## src/rtl/tag_release_buffer.sv

```systemverilog
// tag_release_buffer: circular buffer between the commit stage and the tag
// free list. Accepts up to two freed tags per cycle (slot 0 older) and
// returns them one per cycle, in commit order, whenever the free list has room.
module tag_release_buffer #(
    parameter int DEPTH = 8
) (
    input  logic       clk,
    input  logic       reset_n,
    input  logic       rel_valid_0,
    input  logic [7:0] rel_tag_0,
    input  logic       rel_valid_1,
    input  logic [7:0] rel_tag_1,
    output logic       rel_ready,
    input  logic [7:0] fl_freespace,
    output logic       write_tag,
    output logic [7:0] write_tag_source,
    output logic [7:0] num_pending,
    output logic       overflow
);

    localparam int         PTR_W   = $clog2(DEPTH);
    localparam logic [8:0] DEPTH_L = 9'(DEPTH);

    logic [7:0] entries [DEPTH];
    logic [7:0] head;
    logic [7:0] tail;
    logic [7:0] count;

    logic [8:0] space;
    logic [1:0] n_valid;
    logic [1:0] accepted;
    logic [7:0] first_tag;
    logic [7:0] tail_p1;
    logic       dropped;
    logic       pop;

    // Pointer advance by 0..2 with wrap; p < DEPTH and n <= 2 keep the sum
    // below 2*DEPTH, so a single conditional subtract is enough.
    function automatic logic [7:0] ptr_add(input logic [7:0] p, input logic [1:0] n);
        logic [8:0] s;
        s = {1'b0, p} + {7'b0, n};
        if (s >= DEPTH_L) begin
            s = s - DEPTH_L;
        end
        return s[7:0];
    endfunction

    // Accept/drop decision uses the registered count, before any pop this cycle.
    always_comb begin
        space     = DEPTH_L - {1'b0, count};
        n_valid   = {1'b0, rel_valid_0} + {1'b0, rel_valid_1};
        accepted  = n_valid;
        if ({7'b0, n_valid} > space) begin
            accepted = space[1:0];
        end
        dropped   = (accepted != n_valid);
        first_tag = rel_valid_0 ? rel_tag_0 : rel_tag_1;
        tail_p1   = ptr_add(tail, 2'd1);
        pop       = (count != 8'd0) && (fl_freespace != 8'd0);
    end

    assign write_tag        = pop;
    assign write_tag_source = (count != 8'd0) ? entries[head[PTR_W-1:0]] : 8'h00;
    assign rel_ready        = (space >= 9'd2);
    assign num_pending      = count;

    // Control state: pointers, occupancy and the sticky overflow flag.
    always_ff @(posedge clk) begin
        if (!reset_n) begin
            head     <= 8'd0;
            tail     <= 8'd0;
            count    <= 8'd0;
            overflow <= 1'b0;
        end else begin
            tail  <= ptr_add(tail, accepted);
            head  <= pop ? ptr_add(head, 2'd1) : head;
            count <= count + {6'b0, accepted} - {7'b0, pop};
            if (dropped) begin
                overflow <= 1'b1;
            end
        end
    end

    // Tag storage: compacted writes at tail and tail+1; not reset.
    always_ff @(posedge clk) begin
        if (reset_n) begin
            if (accepted != 2'd0) begin
                entries[tail[PTR_W-1:0]] <= first_tag;
            end
            if (accepted == 2'd2) begin
                entries[tail_p1[PTR_W-1:0]] <= rel_tag_1;
            end
        end
    end

endmodule

```

## config.mk

```make
export PLATFORM = asap7
export DESIGN_NAME = tag_release_buffer
export DESIGN_NICKNAME = d
export VERILOG_FILES = /design/src/rtl/tag_release_buffer.sv
export SDC_FILE = /design/constraint.sdc
export NUM_CORES = 1
export LEC_CHECK = 0
export BUFFER_PORTS_ARGS = -buffer_cell BUFx2_ASAP7_75t_R
export CAP_MARGIN = 5
export CORE_ASPECT_RATIO = 0.7
export CORE_MARGIN = 1
export CORE_UTILIZATION = 35
export CORNER = TC
export CTS_CLUSTER_DIAMETER = 40
export DETAILED_ROUTE_END_ITERATION = 6
export PLACE_DENSITY = 0.62
export SYNTH_ARGS = -nofsm -noshare
export SYNTH_HDL_FRONTEND = slang
export SYNTH_SLANG_ARGS = --single-unit
```

## constraint.sdc

```tcl
# times in ps, capacitances in fF
create_clock -name clk -period 630 [get_ports clk]
set_input_delay 63 -clock clk [delete_from_list [all_inputs] [get_ports clk]]
set_output_delay 63 -clock clk [all_outputs]
set_load 1 [all_outputs]
```

# ---- Word level (Yosys, flattened, before mapping)
# Memory sizes are Yosys's and may differ from the RTL's. A register that Yosys moved wholly into a read port is not among the register bits.
# Cells that the tools add are included.
# W data, S select, Z words.
dict set report totals {
  rom_bits 0
  in_bits 28
  ff_bits 25
  memories 1
  out_inout_bits 19
  ram_bits 64
  latchBits 0
}
dict set report classes {
  add_sub_neg 10
  n_shift 0
  div_mod_pow 0
  multipliers 0
  reduce_logical 4
  eq_ne 2
  bitwise 0
  n_lt_le_gt_ge 5
  n_mux 14
}
# name depth width rd rd_ports_with_merged_regs wr line_no
set memory_table {}
lappend memory_table {entries 8 8 1 1 2 24} ;# logic [7:0] entries [DEPTH];
# operator count
set op_table {}
lappend op_table {{$mux W8} 4}
lappend op_table {{$ge A9 B4 Y1 const B} 3}
lappend op_table {{$add A8 B1 Y9 const B} 2}
lappend op_table {{$reduce_bool A8 Y1} 2}
lappend op_table {{$sub A8 B4 Y8 const B} 2}
lappend op_table {{$add A8 B2 Y9} 1}
lappend op_table {{$ge A9 B2 Y1 const B} 1}
lappend op_table {{$gt A2 B9 Y1} 1}
lappend op_table {{$mux W3} 3}
lappend op_table {{$sub A4 B8 Y9 const A} 1}
lappend op_table {{$add A8 B2 Y8} 1}
lappend op_table {{$sub A8 B1 Y8} 1}
lappend op_table {{$mux W1} 6}
lappend op_table {{$sub A3 B1 Y3 const B} 1}
lappend op_table {{$add A1 B1 Y2} 1}
lappend op_table {{$eq A2 B2 Y1 const B} 1}
lappend op_table {{$mux W2} 1}
lappend op_table {{$ne A2 B2 Y1} 1}
lappend op_table {{$reduce_bool A2 Y1} 1}
lappend op_table {{$logic_and A1 B1 Y1} 1}

# ---- Depth between registers and ports, before layout
# Gate-level depths: netlist of the first run.
dict set report logic_depth {
  word_depth 7
  mapped_depth 14
  mapped_depth_nobuf 12
}

# ---- Worst setup path before layout of the first run
# Ideal clock, no wire load.
dict set report synth_timing {
  path_type {register -> register}
  from {register count[1] (netlist: num_pending[1])}
  to {register count[6] (netlist: num_pending[6])}
  t_arrival_ps 449.8
  setup_time_ps 5.4
  slack_ps 174.8
  stages_incl_launch_ff 14
  path_cell_list {DFFHQNx1 > BUFx2 > OA21x2 > OR4x1 > AO21x2 > BUFx12f > XOR2x2 > NOR2x1 > FAx1 > AND3x1 > AO21x1 > AO22x1 > XNOR2x2 > AND2x2}
}
dict set report synth_via {
  elab_chain_cells 5
}
# element line_no
set synth_lines {}
lappend synth_lines {{start, declared} 27} ;# logic [7:0] count;
lappend synth_lines {{start signal, assigned} 77} ;# count <= count + {6'b0, accepted} - {7'b0, pop};
lappend synth_lines {{$sub A4 B8 Y9} 50} ;# space = DEPTH_L - {1'b0, count};
lappend synth_lines {{$gt A2 B9 Y1} 53} ;# if ({7'b0, n_valid} > space) begin
lappend synth_lines {{$mux W2} 53}
lappend synth_lines {{$add A8 B2 Y8} 77}
lappend synth_lines {{$sub A8 B1 Y8 (*)} 77}
# Mark *: on every way between the ends. The rest lies on a longest branch, timed or not.
# A chain may end at the register's enable or synchronous reset.

# ---- Final worst setup path of the first run
dict set report layout_timing {
  from {register count[0] (netlist: num_pending[0])}
  to {register count[6] (netlist: num_pending[6])}
}
# Same word-level chain as after synthesis.

==> results of run 1 <==
## routing by layer
| layer | up-vias | part of all wire | global-route usage |
|---|---|---|---|
| M2 | 3111 | 0.44 | 0.193 |
| M4 | 44 | 0.097 | 0.0196 |
| M6 | 0 | 0 | 0 |
| M3 | 388 | 0.43 | 0.135 |
| M5 | 0 | 0.029 | 0.0203 |
| M7 | - | 0 | 0 |
| M1 | 2162 | - | - |
## final cells by class
cell class	count	area, um2
fill	991	128
multi-input combinational	436	44.8
sequential	82	23.9
timing repair buffer	48	3.53
tap	88	2.57
inverter	50	2.20
clock buffer	14	1.63
clock inverter	2	0.190
## power by group through the flow
stage               Clock [W]  Sequential [W]  Combinational, W
floorplan                   0        0.000340          0.000518
global placement            0        0.000362          0.000553
detailed placement          0        0.000363          0.000558
CTS                  0.000106        0.000356          0.000561
global route         0.000110        0.000361          0.000587
finish               0.000104        0.000356          0.000562
## through the flow
stage / cells / total power [W]
floorplan: 609 / 0.000857
global placement: 704 / 0.000915
detailed placement: 704 / 0.000921
CTS: 720 / 0.00102
global route: 720 / 0.00106
finish: 720 / 0.00102
## final timing paths
path | start | to | slack, ps
hold / removal | rel_tag_1[5] | entries[4][5] | 31
hold reg to reg | entries[2][3] | entries[2][3] | 67
setup / recovery | num_pending[0] | num_pending[6] | 112
setup reg to reg | num_pending[0] | num_pending[6] | 112
## sequential cells by signal (all words and copies together), names as in the netlist, named ones only
| signal | flops |
|---|---|
| entries | 64 |
| num_pending | 8 |
| head | 3 |
| tail | 3 |
| overflow | 1 |
## critical path: stages, from the launching register on
cell and delay [ps]:
DFFHQNx1 95, INVx1 46, OR3x1 44, AND5x2 33, AO21x2 46, XOR2x2 47
NOR2x1 14, FAx1 56, AND3x1 37, AO21x1 18, AO22x1 24, XNOR2x2 36
AND2x2 19
## cell families after synthesis
kind of cell,count (synthesis),synth area share
and+or+nand+nor,217,0.263
AOI/OAI and AO/OA,202,0.300
buffers and inverters,91,0.0798
DFF,82,0.320
xor gates and xnor gates,15,0.0322
adders and majority gates,2,0.00546
## cells in the final DEF (no fill, tap or decap), types with 3 or more instances in the layout
cell type | synthesis | routed
OR4x1 | 5 | 5
BUFx4 | 0 | 9
AND5x1 | 4 | 4
XNOR2x2 | 12 | 12
AOI21x1 | 4 | 4
BUFx2 | 28 | 47
OR3x1 | 31 | 31
OA21x2 | 22 | 22
AND3x1 | 20 | 20
NOR2x1 | 9 | 9
AND2x2 | 19 | 19
OR2x2 | 10 | 10
INVx1 | 49 | 49
DFFHQNx1 | 82 | 81
OAI21x1 | 4 | 4
AO21x1 | 59 | 59
AO21x2 | 12 | 12
XOR2x2 | 3 | 3
AO211x2 | 7 | 7
NAND2x1 | 111 | 111
OA211x2 | 91 | 91
==> metrics, run 1 <==
Combinational Power Share 0.550; clk sink count 82; Ports 47; worst hold path depth 2; nets 657; largest net degree at the start of global routing 65; commonest cells in the netlist 111 x NAND2x1, 91 x OA211x2, 82 x DFFHQNx1, 59 x AO21x1, 49 x INVx1; Iteration-0 DRC Markers 141; switch share 0.358; Power Dens Cells 13000 mW/mm2; Netlist cell types 35; Vias 5705; antenna-violating nets left 0; Critical Path Start Type flip-flop; CP arrival 581 ps; routed wl M4 roughly 170 um; register bit total from synthesis 82; worst-path fanout max 12; unrepaired setup endpoints after global routing no; vias in the first global route 5001; top_reg_cell synth DFFHQNx1; HPWL Detailed 1190 um; top-area cell type share of the netlist area 0.320; Post-Route WL 1700 um; Buffers on Ports 46; endpoints failing hold 0; Mapped Cells between 600 and 700; hold_buf cts 0; Finished Cell Area 78.9 um2; Lkg Pwr 62.6 nW; Clock power frac 0.102; final core utilization 0.382; Die ar. between 200 and 300 um2; Setup WS pre-CTS between 100 and 150 ps; cell-internal power 0.000656 W; Reg power frac 0.348; routed length on M3 about 740 um; total gr overflow 0; cell taking the most area after synthesis DFFHQNx1; Reg clk slew, reported paths 26 ps; die span in y between 10 and 15 um; status finished, final reports clean; syn_area_per_cell about 0.12 um2; CTS Buf Count 9; total track usage 0.0756; worst-margin pin slew about 220 ps; most frequent cell after synthesis NAND2x1; Fin Clk Skew 4.00 ps; Synth Warn # 1; H-tree depth 3; Area growth, synth to finish 5.58%; ant diodes 0; wl on M2 749 um; Initial Utilization 0.362; hold crit path type primary input to flip-flop; Post-CTS Setup Bufs 0; Row Count 44; Synth area leaders DFFHQNx1 32%, OA211x2 14%, NAND2x1 13%; fraction of registers with async set/reset 0; final number of setup-violating endpoints 0; peak supply drop 2.22 mV; Sw Pwr 0.000366 W; dpl cell area 77.1 um2; number of max-cap violations 0; Worst Hold Margin 30.6 ps; gpl congestion 0.568; critical path data required time 693 ps; share of layout cells above drive strength 1 0.392; DRT Pass-1 Iters 4; Die X 19.5 um; synthesized area 74.7 um2; Slew Limit Fails 0; core area 207 um2; fin crit share 0.822; Avg Vias per Cell 7.92; Mapped Nets 639; first-pass GRT wire length 2620 um; final worst setup slack 112 ps; Worst Setup End Kind flip-flop; DR WL/cell 2.37 um; fin crit period 518 ps; highest clock rate 1.93 GHz; Root Driver BUFx4; CTS tree built; Worst Setup Path Type flip-flop to flip-flop; Register-to-Register Path Depth 12; CTS max path bufs 2; DRC 0; slew margin rel. 0.309; CTS resizes 0; setup TNS 0 ps; worst skew pair latency 66 ps; sequential area share after synthesis 0.320
Note: power is estimated with default switching activity, not from simulation.
==> run 2, diff against run 1 <==
PLACE_DENSITY = 0.64   (was 0.62)
clock period = 470 ps   (was 630 ps; I/O delays follow)
==> run 2 against run 1 <==
  * Critical endpoint unchanged
  * First-iteration DRC count fell by 25%
  * Final area grew 1.2%
  * Largest power group unchanged
  * Die area stayed put
  * Highest routed layer unchanged
  * Register-to-register slack worse by 86 ps
==> metrics, run 2 (synthesis results as in run 1) <==
worst path bufs/invs 1 (unchanged); slew margin rel. 0.561 (+0.252); vias in the first global route 5041 (+0.80%); fill count 988 (-0.30%); cell count along the critical path 12 (unchanged); Post-CTS Setup Bufs 0 (unchanged); endpoints failing hold 0 (unchanged); DRT Pass-1 Iters 4 (unchanged); highest clock rate 2.25 GHz (+17%); Worst path slowest cell DFFHQNx1; Initial Utilization 0.362 (unchanged); HP Start rel_tag_1[5]; die span in y 14.2 um (unchanged); DR WL/cell 2.28 um (-3.7%); final core utilization 0.386 (+0.00452); CP arrival 508 ps (-73 ps); final number of setup-violating endpoints 0 (unchanged); dpl cell area 78.0 um2 (+1.2%); unrepaired setup endpoints after global routing no; fin crit period 444 ps (-73.6 ps); crit-path max cell delay 74 ps (-20 ps); dpl cells 714 (+1.4%); Finished Cell Area 79.8 um2 (+1.2%); CTS tree built; Ports 47 (unchanged); Die ar. 277 um2 (unchanged); nets 667 (+1.5%); Power Dens Cells 17400 mW/mm2 (+34%); cell-internal power 0.000889 W (+35%); most frequent cells in the layout 111 x NAND2x1, 91 x OA211x2, 81 x DFFHQNx1, 59 x AO21x1, 49 x INVx1; gpl congestion 0.550 (-3.2%); Slew Limit Fails 0 (unchanged); Post-Layout Cell Count 730 (+1.4%); worst-margin pin slew 140 ps (-80.6 ps); Fin Clk Skew 4.91 ps (+0.909 ps); share of layout cells above drive strength 1 0.402 (+0.00946); crit-path cells INVx1, OR3x1, AND5x2, AO21x2, XOR2x2, NOR2x1, FAx1, AND3x1, AO21x1, AO22x1, XNOR2x2, AND2x2; Worst Setup End Kind flip-flop; Iteration-0 DRC Markers 106 (-25%); Area growth, synth to finish 6.83%; Root Driver BUFx4; CP Launch Point num_pending[0]; first-pass GRT wire length 2600 um (-0.69%); ant diodes 0 (unchanged); setup TNS 0 ps (unchanged); family with the most delay on the worst path simple AND/OR/NAND/NOR gates; R2R Path Start num_pending[0]; Worst Setup Path Type flip-flop to flip-flop; Lkg Pwr 64.1 nW (+2.4%); Reg clk slew, reported paths 26 ps (about the same); peak supply drop 3.05 mV (+37%); FF-to-FF End num_pending[6]; register area 23.9 um2 (unchanged); Pwr Total 0.00138 W (+36%); total track usage 0.0739 (-0.00169); Register-to-Register Path Depth 12 (unchanged); Buffers on Ports 46 (unchanged); fin crit share 0.946 (+0.123); critical path data required time 533 ps (-159 ps); Sw Pwr 0.000496 W (+36%); Post-Route WL 1660 um (-2.4%); DRC 0 (unchanged); most common cell after layout, fill and taps aside NAND2x1; antenna-violating nets left 0 (unchanged); hold crit path type primary input to flip-flop; Critical Path End num_pending[6]; worst skew pair latency 66 ps (about the same); Clock power frac 0.101 (about the same); core area 207 um2 (unchanged); clk sink count 82 (unchanged); CTS Buf Count 9 (unchanged); CTS resizes 0 (unchanged); number of max-cap violations 0 (unchanged); status finished, final reports clean; hold_buf cts 0 (unchanged); worst-path fanout max 6 (-6); total gr overflow 0 (unchanged); Row Count 44 (unchanged); Vias 5684 (-0.37%); Combinational Power Share 0.568 (+0.018); r2r setup slk 26 ps (-86 ps); switch share 0.358 (+0.000484); max reg flops 64 (unchanged); Multi-input gate area 44.8 um2 (unchanged); Die X 19.5 um (unchanged); Avg Vias per Cell 7.79 (-1.7%); CTS max path bufs 2 (unchanged); HPWL Detailed 1180 um (-0.84%); H-tree depth 3 (unchanged); Critical Path Start Type flip-flop; largest net degree at the start of global routing 65 (unchanged); Reg power frac 0.331 (-0.017)
==> run 2: cell types whose count changed in the layout (fill, tap and decap cells not counted), sizes merged <==
| cell | previous run | this run |
|---|---|---|
| BUF | 62 | 70 |
| INV | 52 | 54 |
==> run 2: power groups by stage <==
stage | Combinational (W) | Sequential [W] | Clock [W]
6_report | 0.000787 | 0.000458 | 0.000140
4_1_cts | 0.000785 | 0.000458 | 0.000141
2_1_floorplan | 0.000694 | 0.000456 | 0
3_5_place_dp | 0.000781 | 0.000468 | 0
3_3_place_gp | 0.000775 | 0.000467 | 0
5_1_grt | 0.000820 | 0.000464 | 0.000148
==> run 2: per-stage QoR <==
step	hold slack, ps	setup WS (ps)
floorplan	66.2	14.8
global placement	67.8	27.1
detailed placement	68.0	19.6
CTS	12.9	25.0
global route	12.6	14.7
finish	15.3	25.5
==> run 2: how the worst min path moves through the flow <==
| stage | to | slack, ps | depth (start not counted) |
|---|---|---|---|
| 2_1_floorplan | flip-flop | 66 | 2 |
| 3_3_place_gp | entries[2][2] | 68 | 2 |
| 3_5_place_dp | entries[2][3] | 68 | 2 |
| 4_1_cts | entries[4][5] | 13 | 2 |
| 5_1_grt | entries[3][5] | 13 | 2 |
| 6_report | entries[4][5] | 15 | 2 |
==> run 2: routing by layer <==
| metal | vias up | routed length (um) | global-route usage |
|---|---|---|---|
| M1 | 2182 | - | - |
| M2 | 3121 | 736 | 0.186 |
| M3 | 334 | 738 | 0.137 |
| M4 | 47 | 155 | 0.0189 |
| M5 | 0 | 32 | 0.0160 |
| M6 | 0 | 0 | 0 |
| M7 | - | 0 | 0 |
==> run 2: worst reg2reg max path, stage by stage, from the launching register on <==
cell and delay, ps:
DFFHQNx1 74, INVx1 35, OR3x1 41, AND5x2 32
AO21x2 27, XOR2x2 37, NOR2x1 14, FAx1 50
AND3x1 37, AO21x1 18, AO22x1 24, XNOR2x2 35
AND2x2 19
==> run 2: area by class of cell <==
| cell class | instances | share of cell area |
|---|---|---|
| Sequential cell | 82 | 0.300 |
| Tap cell | 88 | 0.0322 |
| Timing Repair Buffer | 58 | 0.0559 |
| Clock inverter | 4 | 0.00475 |
| Inverter | 50 | 0.0276 |
| Clock buffer | 12 | 0.0181 |
| Multi-Input combinational cell | 436 | 0.562 |
==> run 3, diff against run 2 <==
ABC_AREA = 1   (was default)
==> run 3 against run 2 <==
  * Core utilization shrank 0.45 points
  * Fmax is 5.9% higher
  * Sequential share of layout area fell by 1.7 points
  * Die area rose by 4.2%
  * Via count rose by 2.6%
==> metrics, run 3 <==
slew margin rel. 0.685 (+0.124); Die X 19.9 um (+2.1%); Die ar. 289 um2 (+4.2%); CTS Buf Count 9 (unchanged); final worst setup slack 50.1 ps (+24.6 ps); H-tree depth 3 (unchanged); Iteration-0 DRC Markers 140 (+32%); top_reg_cell synth DFFHQNx1; worst-margin pin slew 101 ps (-39.6 ps); setup TNS 0 ps (unchanged); cell count along the critical path 14 (+2); endpoints failing hold 0 (unchanged); Register-to-Register Path Depth 14 (+2); DRT Pass-1 Iters 4 (unchanged); die span in y 14.5 um (+2.1%); fill count 1128 (+14%); hold_buf cts 0 (unchanged); largest net degree at the start of global routing 33 (-49%); commonest cells in the netlist 162 x AO21x1, 116 x NOR2x1, 82 x DFFHQNx1, 48 x INVx1, 33 x NAND2x1; worst-path fanout max 17 (+11); Netlist cell types 31 (-11%); Avg Vias per Cell 7.30 (-6.2%); antenna-violating nets left 0 (unchanged); max reg flops 64 (unchanged); worst path bufs/invs 4 (+3); Vias 5833 (+2.6%); status finished, final reports clean; final core utilization 0.382 (-0.00455); Critical Path Start Type flip-flop; Top Metal Used M5; Buffers on Ports 46 (unchanged); sequential area share after synthesis 0.305 (-0.0147); gpl congestion 0.580 (+5.4%); wl on M2 789 um (+7.2%); first-pass GRT wire length 2680 um (+3.2%); Row Count 46 (+4.5%); fin crit share 0.893 (-0.0524); clk sink count 82 (unchanged); core area 221 um2 (+7.1%); top-area cell type share of the netlist area 0.305 (-0.0147); most frequent cell after synthesis AO21x1; Slew Limit Fails 0 (unchanged); Worst Setup End Kind flip-flop; DRC 0 (unchanged); routed wl M4 168 um (+8.4%); critical path data required time 526 ps (-7 ps); Worst Hold Margin 7.78 ps (-7.52 ps); Worst path slowest cell DFFHQNx1; worst skew pair latency 66 ps (about the same); HPWL Detailed 1340 um (+14%); Mapped Cells 661 (+8.5%); Root Driver BUFx4; family with the most delay on the worst path buffers and inverters; Worst Setup Path Type flip-flop to flip-flop; share of layout cells above drive strength 1 0.225 (-0.177); crit-path max cell delay 78 ps (+4 ps); nets 732 (+9.7%); fraction of registers with async set/reset 0 (unchanged); peak supply drop 3.56 mV (+17%); Lkg Pwr 68.2 nW (+6.5%); Ports 47 (unchanged); register area 23.9 um2 (about the same); number of max-cap violations 0 (unchanged); worst hold path depth 3 (+1); Setup WS pre-CTS 49.4 ps (+29.8 ps); most frequent cells in the layout 162 x AO21x1, 116 x NOR2x1, 82 x DFFHQNx1, 48 x INVx1, 46 x BUFx2; register bit total from synthesis 82 (unchanged); CTS tree built; Mapped Nets 691 (+8.1%); hold crit path type primary input to flip-flop; fin crit period 420 ps (-24.6 ps); Reg clk slew, reported paths 27 ps (about the same); syn_area_per_cell 0.118 um2 (-3.4%); vias in the first global route 5121 (+1.6%); Power Dens Cells 14400 mW/mm2 (-17%); total track usage 0.0750 (+0.00109); unrepaired setup endpoints after global routing no; Fin Clk Skew 4.39 ps (-0.523 ps); most common cell after layout, fill and taps aside AO21x1; total gr overflow 0 (unchanged); highest clock rate 2.38 GHz (+5.9%); cell taking the most area after synthesis DFFHQNx1; Area growth, synth to finish 7.91%; Multi-input gate area 47.7 um2 (+6.4%); final number of setup-violating endpoints 0 (unchanged); synthesized area 78.3 um2 (+4.8%); crit-path cells BUFx3, INVx3, NAND2x1, AOI21x1, AOI21x1, NOR2x1, AOI21x1, AND2x4, BUFx3, NAND2x1, BUFx3, NOR2x1, AO21x1, AO21x1; ant diodes 0 (unchanged); Initial Utilization 0.354 (-0.00784); CTS max path bufs 2 (unchanged); CTS resizes 0 (unchanged); CP arrival 476 ps (-32 ps); DR WL/cell 2.15 um (-5.4%); Synth Warn # 1 (unchanged); routed length on M3 731 um (-0.95%); Synth area leaders DFFHQNx1 31%, AO21x1 18%, NOR2x1 13%; Post-CTS Setup Bufs 0 (unchanged); Post-Route WL 1720 um (+3.5%)
run 3: cell count changes after synthesis, moves of 8 or more:
cell	delta
OAI21x1	+9
OAI22x1	+21
AOI21x1	+25
NAND2x2	+16
AO21x1	+103
OA21x2	-16
OA211x2	-91
OR3x1	-30
NOR2x1	+107
NAND2x1	-78
XNOR2x2	-10
AO32x1	+8
run 3: per-stage QoR:
stage	instances	total power (W)	area [um2]
final	799	0.00122	84.5
after CTS	799	0.00122	84.5
after detailed placement	783	0.00107	82.2
after global routing	799	0.00126	84.5
after floorplan	661	0.000983	78.3
after global placement	783	0.00107	82.2
run 3: worst register-to-register path, delay by kind of cell, from the launching register on:
kind	cells	stage delay, ps
AOI/OAI and AO/OA	5	85
DFF	1	78
and+or+nand+nor	5	117
buffers and inverters	4	130
run 3: kinds of logic (layout without fill, tap and decap cells):
logic type | count (synthesis) | count (layout) | synth area share
AOI/OAI and AO/OA | 260 | 260 | 0.332
adders and majority gates | 2 | 2 | 0.00521
xor gates and xnor gates | 9 | 9 | 0.0186
and+or+nand+nor | 213 | 213 | 0.253
buffers and inverters | 95 | 141 | 0.0855
DFF | 82 | 82 | 0.305
run 3: layout make-up:
class | instances | share of cell area
Multi-Input combinational cell | 484 | 0.565
Sequential cell | 82 | 0.283
Timing Repair Buffer | 68 | 0.0625
Tap cell | 92 | 0.0317
Inverter | 57 | 0.0312
Clock buffer | 13 | 0.0212
Clock inverter | 3 | 0.00587
run 3: per-layer routing:
metal | track usage | vias to the layer above
M1 | - | 2297
M2 | 0.199 | 3162
M6 | 0 | 0
M7 | 0 | -
M3 | 0.128 | 331
M4 | 0.0273 | 43
M5 | 0.0132 | 0
run 3: worst paths after layout:
kind | startpoint | endpoint | slack, ps
setup / recovery | num_pending[0] | entries[4][0] | 50
hold / removal | rel_tag_1[7] | entries[3][7] | 8
setup reg to reg | num_pending[0] | entries[4][0] | 50
hold reg to reg | entries[7][5] | entries[7][5] | 52
run 3: power breakdown:
| group | internal [W] | switching [W] |
|---|---|---|
| registers | 0.000379 | 0.0000746 |
| clock network | 0.0000760 | 0.0000779 |
| logic | 0.000295 | 0.000313 |
| total | 0.000750 | 0.000465 |
